### src/rtl/snake_step_gen.sv
// snake_step_gen: step sequencer feeding the per-digit 7-segment snake ROMs.
// A prescaled base index (0..STEPS-1) plus four phase-shifted addresses, one
// per digit. Supports run / pause / single-step / direction control.
// Optional build macro SNAKE_BOUNCE_EN: the index ping-pongs between its
// ends instead of wrapping, and dir is only latched when leaving IDLE.
module snake_step_gen #(
   parameter int CLK_DIV = 25000000,
   parameter int STEPS   = 20,
   parameter int PHASE   = 5
) (
   input  logic       clk,
   input  logic       rst,
   input  logic       en,
   input  logic       pause,
   input  logic       dir,
   input  logic       step,
   output logic [4:0] addr0,
   output logic [4:0] addr1,
   output logic [4:0] addr2,
   output logic [4:0] addr3,
   output logic       tick,
   output logic       wrap,
   output logic       running
);

   localparam int             PW         = $clog2(CLK_DIV);
   localparam logic [PW-1:0]  PRESC_LAST = PW'(CLK_DIV - 1);
   localparam logic [4:0]     BASE_LAST  = 5'(STEPS - 1);

   typedef enum logic [1:0] {IDLE, RUN, PAUSE} state_t;

   state_t          state_reg;
   logic [PW-1:0]   presc_reg;
   logic [4:0]      base_reg;
   logic            tick_reg;
   logic            wrap_reg;
   logic            running_reg;
   logic [4:0]      addr_reg [4];

   logic            advance;
   logic [4:0]      adv_base;
   logic            adv_wrap;

   // (base + k*PHASE) mod STEPS. base < STEPS and the constant offset is
   // pre-reduced, so a single conditional subtract finishes the reduction.
   function automatic logic [4:0] mod_add(input logic [4:0] b, input int k);
      logic [6:0] sum;
      sum = 7'(b) + 7'((k * PHASE) % STEPS);
      if (sum >= 7'(STEPS))
         sum = sum - 7'(STEPS);
      return sum[4:0];
   endfunction

   // An advance happens on prescaler expiry in RUN (pause has priority) or on
   // a step pulse in PAUSE; en=0 overrides both.
   assign advance = en && (((state_reg == RUN) && !pause && (presc_reg == PRESC_LAST)) ||
                           ((state_reg == PAUSE) && step));

`ifdef SNAKE_BOUNCE_EN
   logic flag_reg;   // 0 = moving up, 1 = moving down
   logic go_rev;
   logic adv_flag;

   // Bounce arithmetic: move per the flag, turning around on landing at an end.
   always_comb begin
      go_rev = flag_reg;
      if (base_reg == 5'd0)
         go_rev = 1'b0;
      else if (base_reg == BASE_LAST)
         go_rev = 1'b1;
      adv_base = go_rev ? base_reg - 5'd1 : base_reg + 5'd1;
      adv_flag = go_rev;
      adv_wrap = 1'b0;
      if (adv_base == BASE_LAST) begin
         adv_flag = 1'b1;
         adv_wrap = 1'b1;
      end else if (adv_base == 5'd0) begin
         adv_flag = 1'b0;
         adv_wrap = 1'b1;
      end
   end

   // Direction flag: loaded from dir when leaving IDLE, flipped at each end.
   always_ff @(posedge clk) begin
      if (rst || !en)
         flag_reg <= 1'b0;
      else if (state_reg == IDLE)
         flag_reg <= dir;
      else if (advance)
         flag_reg <= adv_flag;
   end
`else
   // Modulo arithmetic: dir is live and sampled in the advance cycle.
   always_comb begin
      adv_wrap = 1'b0;
      if (!dir) begin
         if (base_reg == BASE_LAST) begin
            adv_base = 5'd0;
            adv_wrap = 1'b1;
         end else begin
            adv_base = base_reg + 5'd1;
         end
      end else begin
         if (base_reg == 5'd0) begin
            adv_base = BASE_LAST;
            adv_wrap = 1'b1;
         end else begin
            adv_base = base_reg - 5'd1;
         end
      end
   end
`endif

   // Control FSM: state, prescaler, base index and the registered pulses.
   always_ff @(posedge clk) begin
      tick_reg <= 1'b0;
      wrap_reg <= 1'b0;
      if (rst || !en) begin
         state_reg   <= IDLE;
         presc_reg   <= '0;
         base_reg    <= 5'd0;
         running_reg <= 1'b0;
      end else begin
         case (state_reg)
            IDLE: begin
               state_reg   <= RUN;
               running_reg <= 1'b1;
            end
            RUN: begin
               if (pause) begin
                  state_reg   <= PAUSE;
                  running_reg <= 1'b0;
               end else if (presc_reg == PRESC_LAST) begin
                  presc_reg <= '0;
               end else begin
                  presc_reg <= presc_reg + 1'b1;
               end
            end
            PAUSE: begin
               if (!pause) begin
                  state_reg   <= RUN;
                  running_reg <= 1'b1;
               end
            end
            default: begin
               state_reg   <= IDLE;
               running_reg <= 1'b0;
            end
         endcase
         if (advance) begin
            base_reg <= adv_base;
            tick_reg <= 1'b1;
            wrap_reg <= adv_wrap;
         end
      end
   end

   // Per-digit address registers, updated on the same edge as the base.
   for (genvar gi = 0; gi < 4; gi++) begin : g_addr
      always_ff @(posedge clk) begin
         if (rst || !en)
            addr_reg[gi] <= mod_add(5'd0, gi);
         else if (advance)
            addr_reg[gi] <= mod_add(adv_base, gi);
      end
   end

   assign addr0   = addr_reg[0];
   assign addr1   = addr_reg[1];
   assign addr2   = addr_reg[2];
   assign addr3   = addr_reg[3];
   assign tick    = tick_reg;
   assign wrap    = wrap_reg;
   assign running = running_reg;

endmodule

### config.mk
export PLATFORM = asap7
export DESIGN_NAME = snake_step_gen
export DESIGN_NICKNAME = d
export VERILOG_FILES = /design/src/rtl/snake_step_gen.sv
export SDC_FILE = /design/constraint.sdc
export NUM_CORES = 1
export LEC_CHECK = 0
export ABC_CLOCK_PERIOD_IN_PS = 500
export BUFFER_PORTS_ARGS = -buffer_cell BUFx2_ASAP7_75t_R
export CAP_MARGIN = 20
export CORE_ASPECT_RATIO = 2
export CORE_MARGIN = 0.5
export CORE_UTILIZATION = 30
export CORNER = TC
export DETAILED_ROUTE_END_ITERATION = 6
export HOLD_SLACK_MARGIN = 8.0
export PLACE_DENSITY = 0.5
export SYNTH_ARGS = -nofsm -noshare
export SYNTH_HDL_FRONTEND = slang
export SYNTH_SLANG_ARGS = --single-unit
### constraint.sdc
# times in ps, capacitances in fF
create_clock -name clk -period 500 [get_ports clk]
set_input_delay 150 -clock clk [delete_from_list [all_inputs] [get_ports clk]]
set_output_delay 150 -clock clk [all_outputs]
set_load 5 [all_outputs]
After elaboration in Yosys (flattened, before gate mapping)

Memories as Yosys holds them, arrays and structs flattened.
Cells that the tools add are included.

Register bits: 35
Memories: 1
Logic and storage cells: 80
RAM bits: 20
Output and inout port bits: 23
Bits of input ports: 6

Memories:

| name     | depth | width | rd ports | clocked after Yosys merged registers in | write ports | line | text |
|---|---|---|---|---|---|---|---|
| addr_reg | 4     | 5     | 4        | 0                                       | 4           | 38   | `logic [4:0] addr_reg [4];` |

Reductions and logical operators: 13
Muxes and demuxes: 34
Equal/unequal tests: 6
Bitwise logic cells: 6
Add/sub/neg operators: 10
Magnitude comparators: 4

Operators with widths:

| kind                  | count |
|---|---|
| $mux 5                | 19 |
| $add 25x1->25 const B | 1 |
| $eq 25x25->1 const B  | 1 |
| $mux 25               | 1 |
| $sub 5x5->5 const B   | 4 |
| $ge 6x5->1 const B    | 3 |
| $add 5x4->6 const B   | 2 |
| $mux 1                | 10 |
| $add 5x3->6 const B   | 1 |
| $pmux 2 s3            | 1 |
| $add 5x1->5 const B   | 1 |
| $eq 5x5->1 const B    | 1 |
| $ge 5x5->1 const B    | 1 |
| $logic_not 5->1       | 1 |
| $sub 5x1->5 const B   | 1 |
| $logic_and 1x1->1     | 4 |
| $mux 2                | 2 |
| $ne 2x2->1 const B    | 2 |
| $or 1x1->1            | 4 |
| $reduce_and 2->1      | 2 |
| $pmux 1 s3            | 1 |
| $eq 2x1->1 const B    | 1 |
| $eq 2x2->1 const B    | 1 |
| $logic_not 1->1       | 2 |
| 4 further kinds       | 6 |

Longest topological paths before layout

Gate-level depths: netlist of the first run.

Depth in word-level cells: 9
Gate-level depth with buffers: 11
Mapped depth without buffers: 8

Least setup slack after synthesis of the first run

Ideal clock, no wire load.

Path type: input port to flip-flop
Start point: input port pause
End point: register presc_reg[22]
Path buffers: 2
Stages: 8
Path slack: 76.8 ps
Data arrival time: 408.2 ps
Library setup time: 14.9 ps
Data required time: 485.1 ps
Cell sequence: OR4x1 BUFx3 OR3x1 OR3x1 BUFx3 OR5x1 XOR2x2 AND2x4

Longest elaborated chain between the ends: 2

RTL lines:

| item                              | line | text |
|---|---|---|
| start, declared                   | 14   | `input logic pause,` |
| $not 1->1 (no source line)        | -    |  |
| $reduce_and 2->1 (no source line) | -    |  |
| end signal, assigned              | 136  | `presc_reg <= presc_reg + 1'b1;` |
| end, declared                     | 33   | `logic [PW-1:0] presc_reg;` |

Every way passes these cells.
A chain may end at the register's enable or synchronous reset.

==> flow_summary.toml, run 1 <==
[run_status]
outcome = "completed"

[yosys]
ys_warn_count = 1
async_flop_share_pct = 0
ys.flop_type = "DFFHQNx1"
synth.avg_cell_area_um2 = 0.128
synth_nets = 321
synth_top_area_cell = "DFFHQNx1"
yosys-top-cells-area = "DFFHQNx1 38%, AND3x1 5.2%, INVx1 4.2%, AND2x2 4.1%, AO32x1 3.8%"
yosysUniqueCellTypes = 33
synth.most_common_cell = "DFFHQNx1"
seq_area_frac_synth_pct = 37.7
postSynthCellCount = 315
synth_top_cell_area_share_pct = 37.7
ys_top_cells_by_count = "52 x DFFHQNx1, 39 x INVx1, 24 x AND3x1, 19 x AND2x2"
ys_ff_latch = 52
synth_area_um2 = 40.2

[place]
placement.io_buffers = 28
dp_hpwl_um = 501
dp_cells = 446
gp_congestion = 0.505
placed_cell_area_um2 = 44.5
dpl_worst_slack_ps = 38.6

[finish]
largest_reg_flops = 25
nNetsFinal = 339
fillCellCount = 649
area_growth_pct = 13.2
postLayoutCellArea_um2 = 45.5
instances_no_fill = 454
antennaDiodeCount = 0
drive_gt1_share_pct = 28.7

[global_routing]
grt_use_m2_pct = 12.2
grt_usage_pct = 5.37
grt_max_degree = 29
grt_pass1_vias = 2544
globalRoutem3Util_pct = 11.1
top_usage_layer = "M2"
grt.overflow.total = 0
grt_pass1_wl_mm = 1.13
m4_usage_pct = 1.47

[drt]
viasPerCell = 5.94
first_pass_iters = 3
wl_per_cell_um = 1.53
detail_route.wirelength_um = 694
m3_length_um = 347
drtIter0Drc = 64
antenna_left = 0
drcViolationCount = 0
wl_m4_um = 35
route.vias.total = 2695
wl_m2_um = 300

[clocking]
post-cts-setup-buffers = 0
cts_max_level = 2
insertion_delay_ps = 60
clockBufferDepth = 2
ctsHoldBuffers = 0
clkSinkCount = 52
path_clk_slew_ps = 28
cts_tree = "built"
cts_made_buffers = 5
cts.repair.resized = 0
cts_root_buf = "BUFx4"

[floorplan]
pin_count = 29
core-area_um2 = 131
dieArea_um2 = 160
start_util_pct = 30.6
fp.dieW_um = 9.19
die_h_um = 17.4
num_rows = 60

[worst_setup_path]
cp.required_ps = 558
slowest_stage = "AOI21x1"
crit_path_frequent_cell = "AO32x1"
cp_slowest_stage_delay_ps = 55
end_kind = "flip-flop"
rr_startpoint = "base_reg[0]"
cp_max_fo = 12
cp_cell_sequence = "BUFx2 > NOR2x1 > AND4x1 > AO221x1 > AOI21x1 > AO32x1 > XNOR2x2 > AO32x1"
cp.buffers_inverters = 1
crit_family = "compound AO/OA/AOI/OAI gates"
r2r_end = "addr_reg[1][3]"
arrival_ps = 456
reg2reg_depth = 8
critPathKind = "in -> reg"
reg2reg_slack_ps = 103
worstSetupStartpointType = "input pin"

[power]
p_leak_nw = 39.8
power_density_mw_per_mm2 = 4780
ir_drop_v = 0.00150
p_total_mw = 0.217

[sta]
period_needed_ps = 397
fin_worst_skew_ps = 4.75
worstMarginPinSlew_ps = 110
finalSetupViolations = 0
finalWorstSetupSlack_ps = 103
finalCritPeriodShare_pct = 79.5
fmaxAchievable_mhz = 2520
finalSetupTns_ps = 0
rsz0062_at_grt = "no"
finalMaxSlewViolations = 0
finalHoldViolations = 0
max_slew_margin_pct = 65.7

[run]
max_cap_violations = 0

[min_path]
hold_end = "addr_reg[2][3]"
hold_class = "reg -> reg"
holdPathStages = 1
hold_path_startpoint = "addr_reg[2][3]"
## worst max path at each step
stage / from / endpoint / slack (ps) / cells past startpoint
floorplan: pause / presc_reg[22] / 77 / 8
global placement: dir / addr_reg[1][3] / 44 / 8
detailed placement: dir / addr_reg[1][3] / 39 / 8
CTS: base_reg[0] / addr_reg[1][3] / 104 / 8
global route: base_reg[0] / addr_reg[1][3] / 92 / 8
finish: dir / addr_reg[1][3] / 103 / 8
## area by class of cell
class,instances,area (µm²),area share [%]
inverters,40,1.76,3.88
multi-input cells,202,21.7,47.6
flip-flops and latches,52,15.2,33.3
repair buffers,32,2.39,5.26
clock inverters,1,0.102,0.224
clock buffers,7,0.919,2.02
well taps,120,3.50,7.69
## where the power goes
part           internal, mW  switching (mW)
clock                0.0363          0.0413
sequential            0.122        0.000525
combinational       0.00668         0.00999
## stage by stage
stage                     utilization, %  hold WS (ps)
after detailed placement            33.9          53.2
final                               34.7          52.4
after floorplan                        -          50.9
after CTS                           34.7          52.8
after global placement              33.9          52.4
after global routing                34.7          54.4
## cells by family (layout without fill, tap and decap cells)
family          Yosys count  after routing  synth area share [%]
simple gates            125            125                  29.6
buf+inv                  61             80                  8.41
fa+ha+maj                 2              2                 0.653
xor+xnor                 17             17                  6.78
flops                    52             52                  37.7
compound gates           58             58                  16.8
## metal layers
metal	share of wire, %	vias up
M1	-	1126
M2	43	1465
M3	50	89
M4	5.0	15
M5	1.6	0
M6	0	0
M7	0	-
## cell usage in the layout, fill, tap and decap left out, drive strengths merged
cell,n
INV,41
AOI22,5
AOI21,7
NOR3,3
AND3,24
OA21,1
OR4,10
NOR2,12
OR2,6
AND5,2
OA211,8
AO32,13
AND4,5
OR5,5
XNOR2,8
AO21,12
DFFHQN,52
XOR2,9
OAI21,6
BUF,39
AO22,2
OR3,17
NAND2,18
MAJ,2
AO221,3
AOI221,1
NAND3,3
AND2,20
(Power assumes the default switching activity.)
==> inputs of run 2 (changes only) <==
- ABC_AREA: not set -> 1
- ABC_CLOCK_PERIOD_IN_PS: 500 -> 330
- PLACE_DENSITY: 0.5 -> 0.51
- clock period: 500 -> 330 ps (I/O delays scaled with it)
==> flow_summary.toml, run 2 <==
[finish]
area_growth_pct = 20.5
fin_util_pct = 36.7
nNetsFinal = 480
postLayoutCellArea_um2 = 58.7
layout_common_cells = "67 x INVx1, 51 x DFFHQNx1, 45 x BUFx3"
largest_reg_flops = 25
drive_gt1_share_pct = 32.2
layout_commonest_cell = "INVx1"
antennaDiodeCount = 0

[run]
max_cap_violations = 0

[clocking]
cts_made_buffers = 5
clkSinkCount = 52
ctsHoldBuffers = 0
insertion_delay_ps = 61
cts_max_level = 2
path_clk_slew_ps = 29
cts_root_buf = "BUFx4"
cts_tree = "built"
clockBufferDepth = 2

[yosys]
ys_warn_count = 1
yosys-top-cells-area = "DFFHQNx1 31%, OAI21x1 7.4%, NOR2x1 7.4%, AOI21x1 6.5%, INVx1 6.0%"
synth_area_um2 = 48.7
synth_top_cell_area_share_pct = 31.1
synth_nets = 408
ys.flop_type = "DFFHQNx1"
synth_top_area_cell = "DFFHQNx1"
ys_top_cells_by_count = "67 x INVx1, 52 x DFFHQNx1, 41 x NOR2x1, 31 x NAND2x1, 31 x OAI21x1"
yosysUniqueCellTypes = 35
async_flop_share_pct = 0
seq_area_frac_synth_pct = 31.1
postSynthCellCount = 402
synth.avg_cell_area_um2 = 0.121
ys_ff_latch = 52
synth.most_common_cell = "INVx1"

[worst_setup_path]
rr_startpoint = "base_reg[0]"
arrival_ps = 363
reg2reg_depth = 11
end_kind = "flip-flop"
cp.required_ps = 378
critPathKind = "reg -> reg"
cp_max_fo = 7
setup.worst_path.start = "base_reg[0]"
reg2reg_slack_ps = 15
r2r_end = "addr_reg[3][2]"
worstSetupStartpointType = "flip-flop"

[min_path]
holdPathStages = 1
hold_class = "reg -> reg"
hold_path_startpoint = "addr_reg[0][4]"
hold_end = "addr_reg[0][4]"

[drt]
wl_m4_um = 20
route.vias.total = 3311
maxUsedRoutingLayer = "M5"
m3_length_um = 664
viasPerCell = 5.45
drcViolationCount = 0
detail_route.wirelength_um = 992
antenna_left = 0
first_pass_iters = 2
drtIter0Drc = 30
wl_per_cell_um = 1.63
wl_m2_um = 281

[floorplan]
dieArea_um2 = 190
num_rows = 66
core-area_um2 = 160
fp.dieW_um = 10.0
start_util_pct = 30.5
die_h_um = 19.0
pin_count = 29

[power]
clkPwrFrac_pct = 30.9
internal-power_mw = 0.251
ir_drop_v = 0.00189
p_leak_nw = 52.1
power_density_mw_per_mm2 = 5820
power_frac_seq_pct = 54.5
swShare_pct = 26.5
combPwrFrac_pct = 14.6
switchingPower_mw = 0.0905

[sta]
finalSetupTns_ps = 0
rsz0062_at_grt = "no"
fmaxAchievable_mhz = 3170
finalMaxSlewViolations = 0
max_slew_margin_pct = 74.8
finalCritPeriodShare_pct = 95.6
period_needed_ps = 315
finalSetupViolations = 0
finalWorstSetupSlack_ps = 14.5
hold_ws_ps = 50.2
fin_worst_skew_ps = 4.25
worstMarginPinSlew_ps = 80.7
finalHoldViolations = 0

[place]
dpl_worst_slack_ps = -9.41
gp_congestion = 0.525
dp_hpwl_um = 827
placement.io_buffers = 28
placed_cell_area_um2 = 57.8

[global_routing]
grt_usage_pct = 6.86
grt_pass1_wl_mm = 1.59
grt_max_degree = 18
grt_pass1_vias = 3363
grt.overflow.total = 0

[run_status]
outcome = "completed"
[run 2: cell types whose count changed in the layout (fill, tap and decap cells not counted), moves of 7 or more]
cell,before,now
AO32x1,13,0
AOI21x1,7,27
BUFx3,4,45
INVx1,39,67
NAND2x1,17,31
NAND2x2,1,11
NOR2x1,12,41
OA21x2,1,14
OAI21x1,6,31
XNOR2x2,8,1
[run 2: what timing repair did]
item                                    in CTS  in global routing
endpoints found under the setup margin       0                  7
setup buffers                                0                  0
resized for setup                            0                  1
[run 2: worst max-delay path, cell delays in order (launching register included)]
cell	delay (ps)
DFFHQNx2	86
BUFx6f	32
NAND3x2	14
NOR2x2	17
INVx3	13
BUFx6f	19
OAI21x1	11
AOI21x1	42
NAND2x2	22
NOR2x1	15
NOR2x1	14
AOI21x1	14
[run 2: layout make-up]
class                      count  area (µm²)
timing repair buffer          79        6.85
inverter                      75        3.43
sequential                    52        15.2
clock buffer                   7       0.787
tap                          132        3.85
multi-input combinational    261        28.5
fill                         841         101
clock inverter                 1      0.0729
[run 2: stage by stage]
| step | power [mW] | std cells |
|---|---|---|
| floorplan | 0.230 | 402 |
| global placement | 0.245 | 599 |
| detailed placement | 0.245 | 599 |
| CTS | 0.347 | 607 |
| global route | 0.353 | 607 |
| finish | 0.342 | 607 |
[run 2: cells by family after synthesis]
family	Yosys count	synth area share, %
AO/OA/AOI/OAI	89	21.2
XOR/XNOR	8	2.69
buffers and inverters	89	10.3
flip-flops	52	31.1
AND/OR/NAND/NOR	164	34.7
[run 2: worst max path at each step]
stage	endpoint	slack, ps	cells past startpoint
6_report	addr_reg[3][2]	15	11
5_1_grt	addr_reg[3][2]	2	11
4_1_cts	addr_reg[2][4]	3	9
3_5_place_dp	addr_reg[2][3]	-9	9
3_3_place_gp	addr_reg[2][3]	-9	9
2_1_floorplan	addr_reg[1][3]	1	11
[run 2: layer usage]
layer  track usage, %  vias up
M1                  -     1428
M7                  0        -
M6                  0        0
M3               18.6       63
M5               2.25        0
M4               1.04       26
M2               10.1     1794
[run 2: power groups by stage]
| stage | clock [mW] | combinational, mW | sequential [mW] |
|---|---|---|---|
| 5_1_grt | 0.115 | 0.0523 | 0.186 |
| 4_1_cts | 0.110 | 0.0504 | 0.186 |
| 6_report | 0.106 | 0.0499 | 0.186 |
| 3_5_place_dp | 0 | 0.0503 | 0.195 |
| 3_3_place_gp | 0 | 0.0501 | 0.195 |
| 2_1_floorplan | 0 | 0.0353 | 0.194 |
==> inputs of run 3 (changes only) <==
--- a/config.mk
+++ b/config.mk
@@ -17,2 +17,3 @@
 export HOLD_SLACK_MARGIN = 8.0
+export MAX_ROUTING_LAYER = M5
 export PLACE_DENSITY = 0.51
--- a/constraint.sdc
+++ b/constraint.sdc
@@ -4,2 +4,2 @@
 set_output_delay 99 -clock clk [all_outputs]
-set_load 5 [all_outputs]
+set_load 0.5 [all_outputs]
==> flow_summary.toml, run 3 (synthesized netlist as in run 2, its figures left out) <==
[sta]
finalSetupViolations = 0
finalMaxSlewViolations = 0
worstMarginPinSlew_ps = 80.6
fin_worst_skew_ps = 4.06
finalSetupTns_ps = 0
finalHoldViolations = 0
fmaxAchievable_mhz = 3160
finalCritPeriodShare_pct = 95.8
rsz0062_at_grt = "yes"
period_needed_ps = 316
max_slew_margin_pct = 74.8

[global_routing]
grt_pass1_wl_mm = 1.61
grt.overflow.total = 0
grt_pass1_vias = 3365
grt_max_degree = 18
grt_usage_pct = 9.03

[drt]
drcViolationCount = 0
antenna_left = 0
first_pass_iters = 2
route.vias.total = 3308
detail_route.wirelength_mm = 1.00
drtIter0Drc = 16
wl_per_cell_um = 1.65
viasPerCell = 5.45

[finish]
layout_commonest_cell = "INVx1"
fillCellCount = 832
antennaDiodeCount = 0
nNetsFinal = 480
area_growth_pct = 20.8
layout_common_cells = "67 x INVx1, 51 x DFFHQNx1, 45 x BUFx3"
largest_reg_flops = 25
drive_gt1_share_pct = 32.2

[floorplan]
start_util_pct = 30.5
die_h_um = 19.0
pin_count = 29
dieArea_um2 = 190
core-area_um2 = 160
fp.dieW_um = 10.0
num_rows = 66

[place]
dp_hpwl_um = 844
placement.io_buffers = 28
gp_congestion = 0.538

[clocking]
path_clk_slew_ps = 29
clkSinkCount = 52
clockBufferDepth = 2
cts_tree = "built"
cts_max_level = 2
ctsHoldBuffers = 0
cts_made_buffers = 5
cts_root_buf = "BUFx4"
insertion_delay_ps = 60

[power]
p_total_mw = 0.354
p_leak_nw = 52.5
power_density_mw_per_mm2 = 6020
ir_drop_v = 0.00179

[min_path]
hold_class = "reg -> reg"
holdPathStages = 1
hold_end = "addr_reg[0][3]"
hold_path_startpoint = "addr_reg[0][3]"

[worst_setup_path]
cp_slowest_stage_delay_ps = 86
slowest_stage = "DFFHQNx2"
setup.worst_path.start = "base_reg[0]"
worstSetupStartpointType = "flip-flop"
arrival_ps = 364
reg2reg_depth = 11
end_kind = "flip-flop"
cp.required_ps = 378
reg2reg_slack_ps = 14
cp_cell_sequence = "BUFx6f > NAND3x2 > NOR2x2 > INVx3 > BUFx6f > OAI21x1 > AOI21x1 > OAI21x1 > NAND2x1 > OAI21x1 > OAI21x1"
critPathKind = "reg -> reg"
cp.buffers_inverters = 3
crit_path_frequent_cell = "OAI21x1"
r2r_end = "addr_reg[2][4]"
cp_max_fo = 7
rr_startpoint = "base_reg[0]"
crit_family = "compound AO/OA/AOI/OAI gates"

[run]
max_cap_violations = 0

[run_status]
outcome = "completed"
## run 3: cell count changes in the layout (fill, tap and decap cells not counted), sizes merged
cell / previous run / this run
BUF: 86 / 87
INV: 76 / 75
## run 3: where the power goes
part | switching (mW) | internal, mW | leakage, nW
clock network | 0.0607 | 0.0585 | 1.35
logic | 0.0280 | 0.0209 | 39.7
registers | 0.000678 | 0.186 | 11.4
## run 3: cell type report
cell class / instances / area, µm² / share of cell area [%]
multi-input cells: 261 / 28.5 / 48.5
flip-flops and latches: 52 / 15.2 / 25.8
repair buffers: 79 / 6.85 / 11.6
well taps: 132 / 3.85 / 6.54
inverters: 75 / 3.43 / 5.82
clock buffers: 8 / 1.04 / 1.76
## run 3: worst max path at each step
stage                     depth (start not counted)  slack [ps]              to
after CTS                                         9           1  addr_reg[2][4]
after global routing                             11          -1  addr_reg[2][4]
after floorplan                                  11           1  addr_reg[1][3]
after detailed placement                          9         -11  addr_reg[2][4]
after global placement                            9          -9  addr_reg[2][3]
final                                            11          14  addr_reg[2][4]
## run 3: timing repair
action                     CTS  global route
setup buffers                0             1
setup endpoints to repair    0             8
gates resized for setup      0             1
## run 3: routing by layer
layer | vias to the layer above | wire length (µm) | track usage, %
M1 | 1426 | - | -
M3 | 61 | 668 | 18.7
M6 | 0 | 0 | -
M4 | 28 | 23 | 1.10
M7 | - | 0 | -
M2 | 1793 | 280 | 10.3
M5 | 0 | 28 | 2.36
## run 3: per-stage QoR
stage	hold slack [ps]	area (µm²)	utilization, %	worst slack, ps	cells
4_1_cts	51.3	58.8	36.8	0.995	606
6_report	50.7	58.9	36.9	13.7	607
3_3_place_gp	51.1	57.7	36.1	-9.31	598
3_5_place_dp	51.8	57.7	36.1	-10.9	598
2_1_floorplan	49.5	48.7	-	1.24	402
5_1_grt	52.3	58.9	36.9	-1.21	607
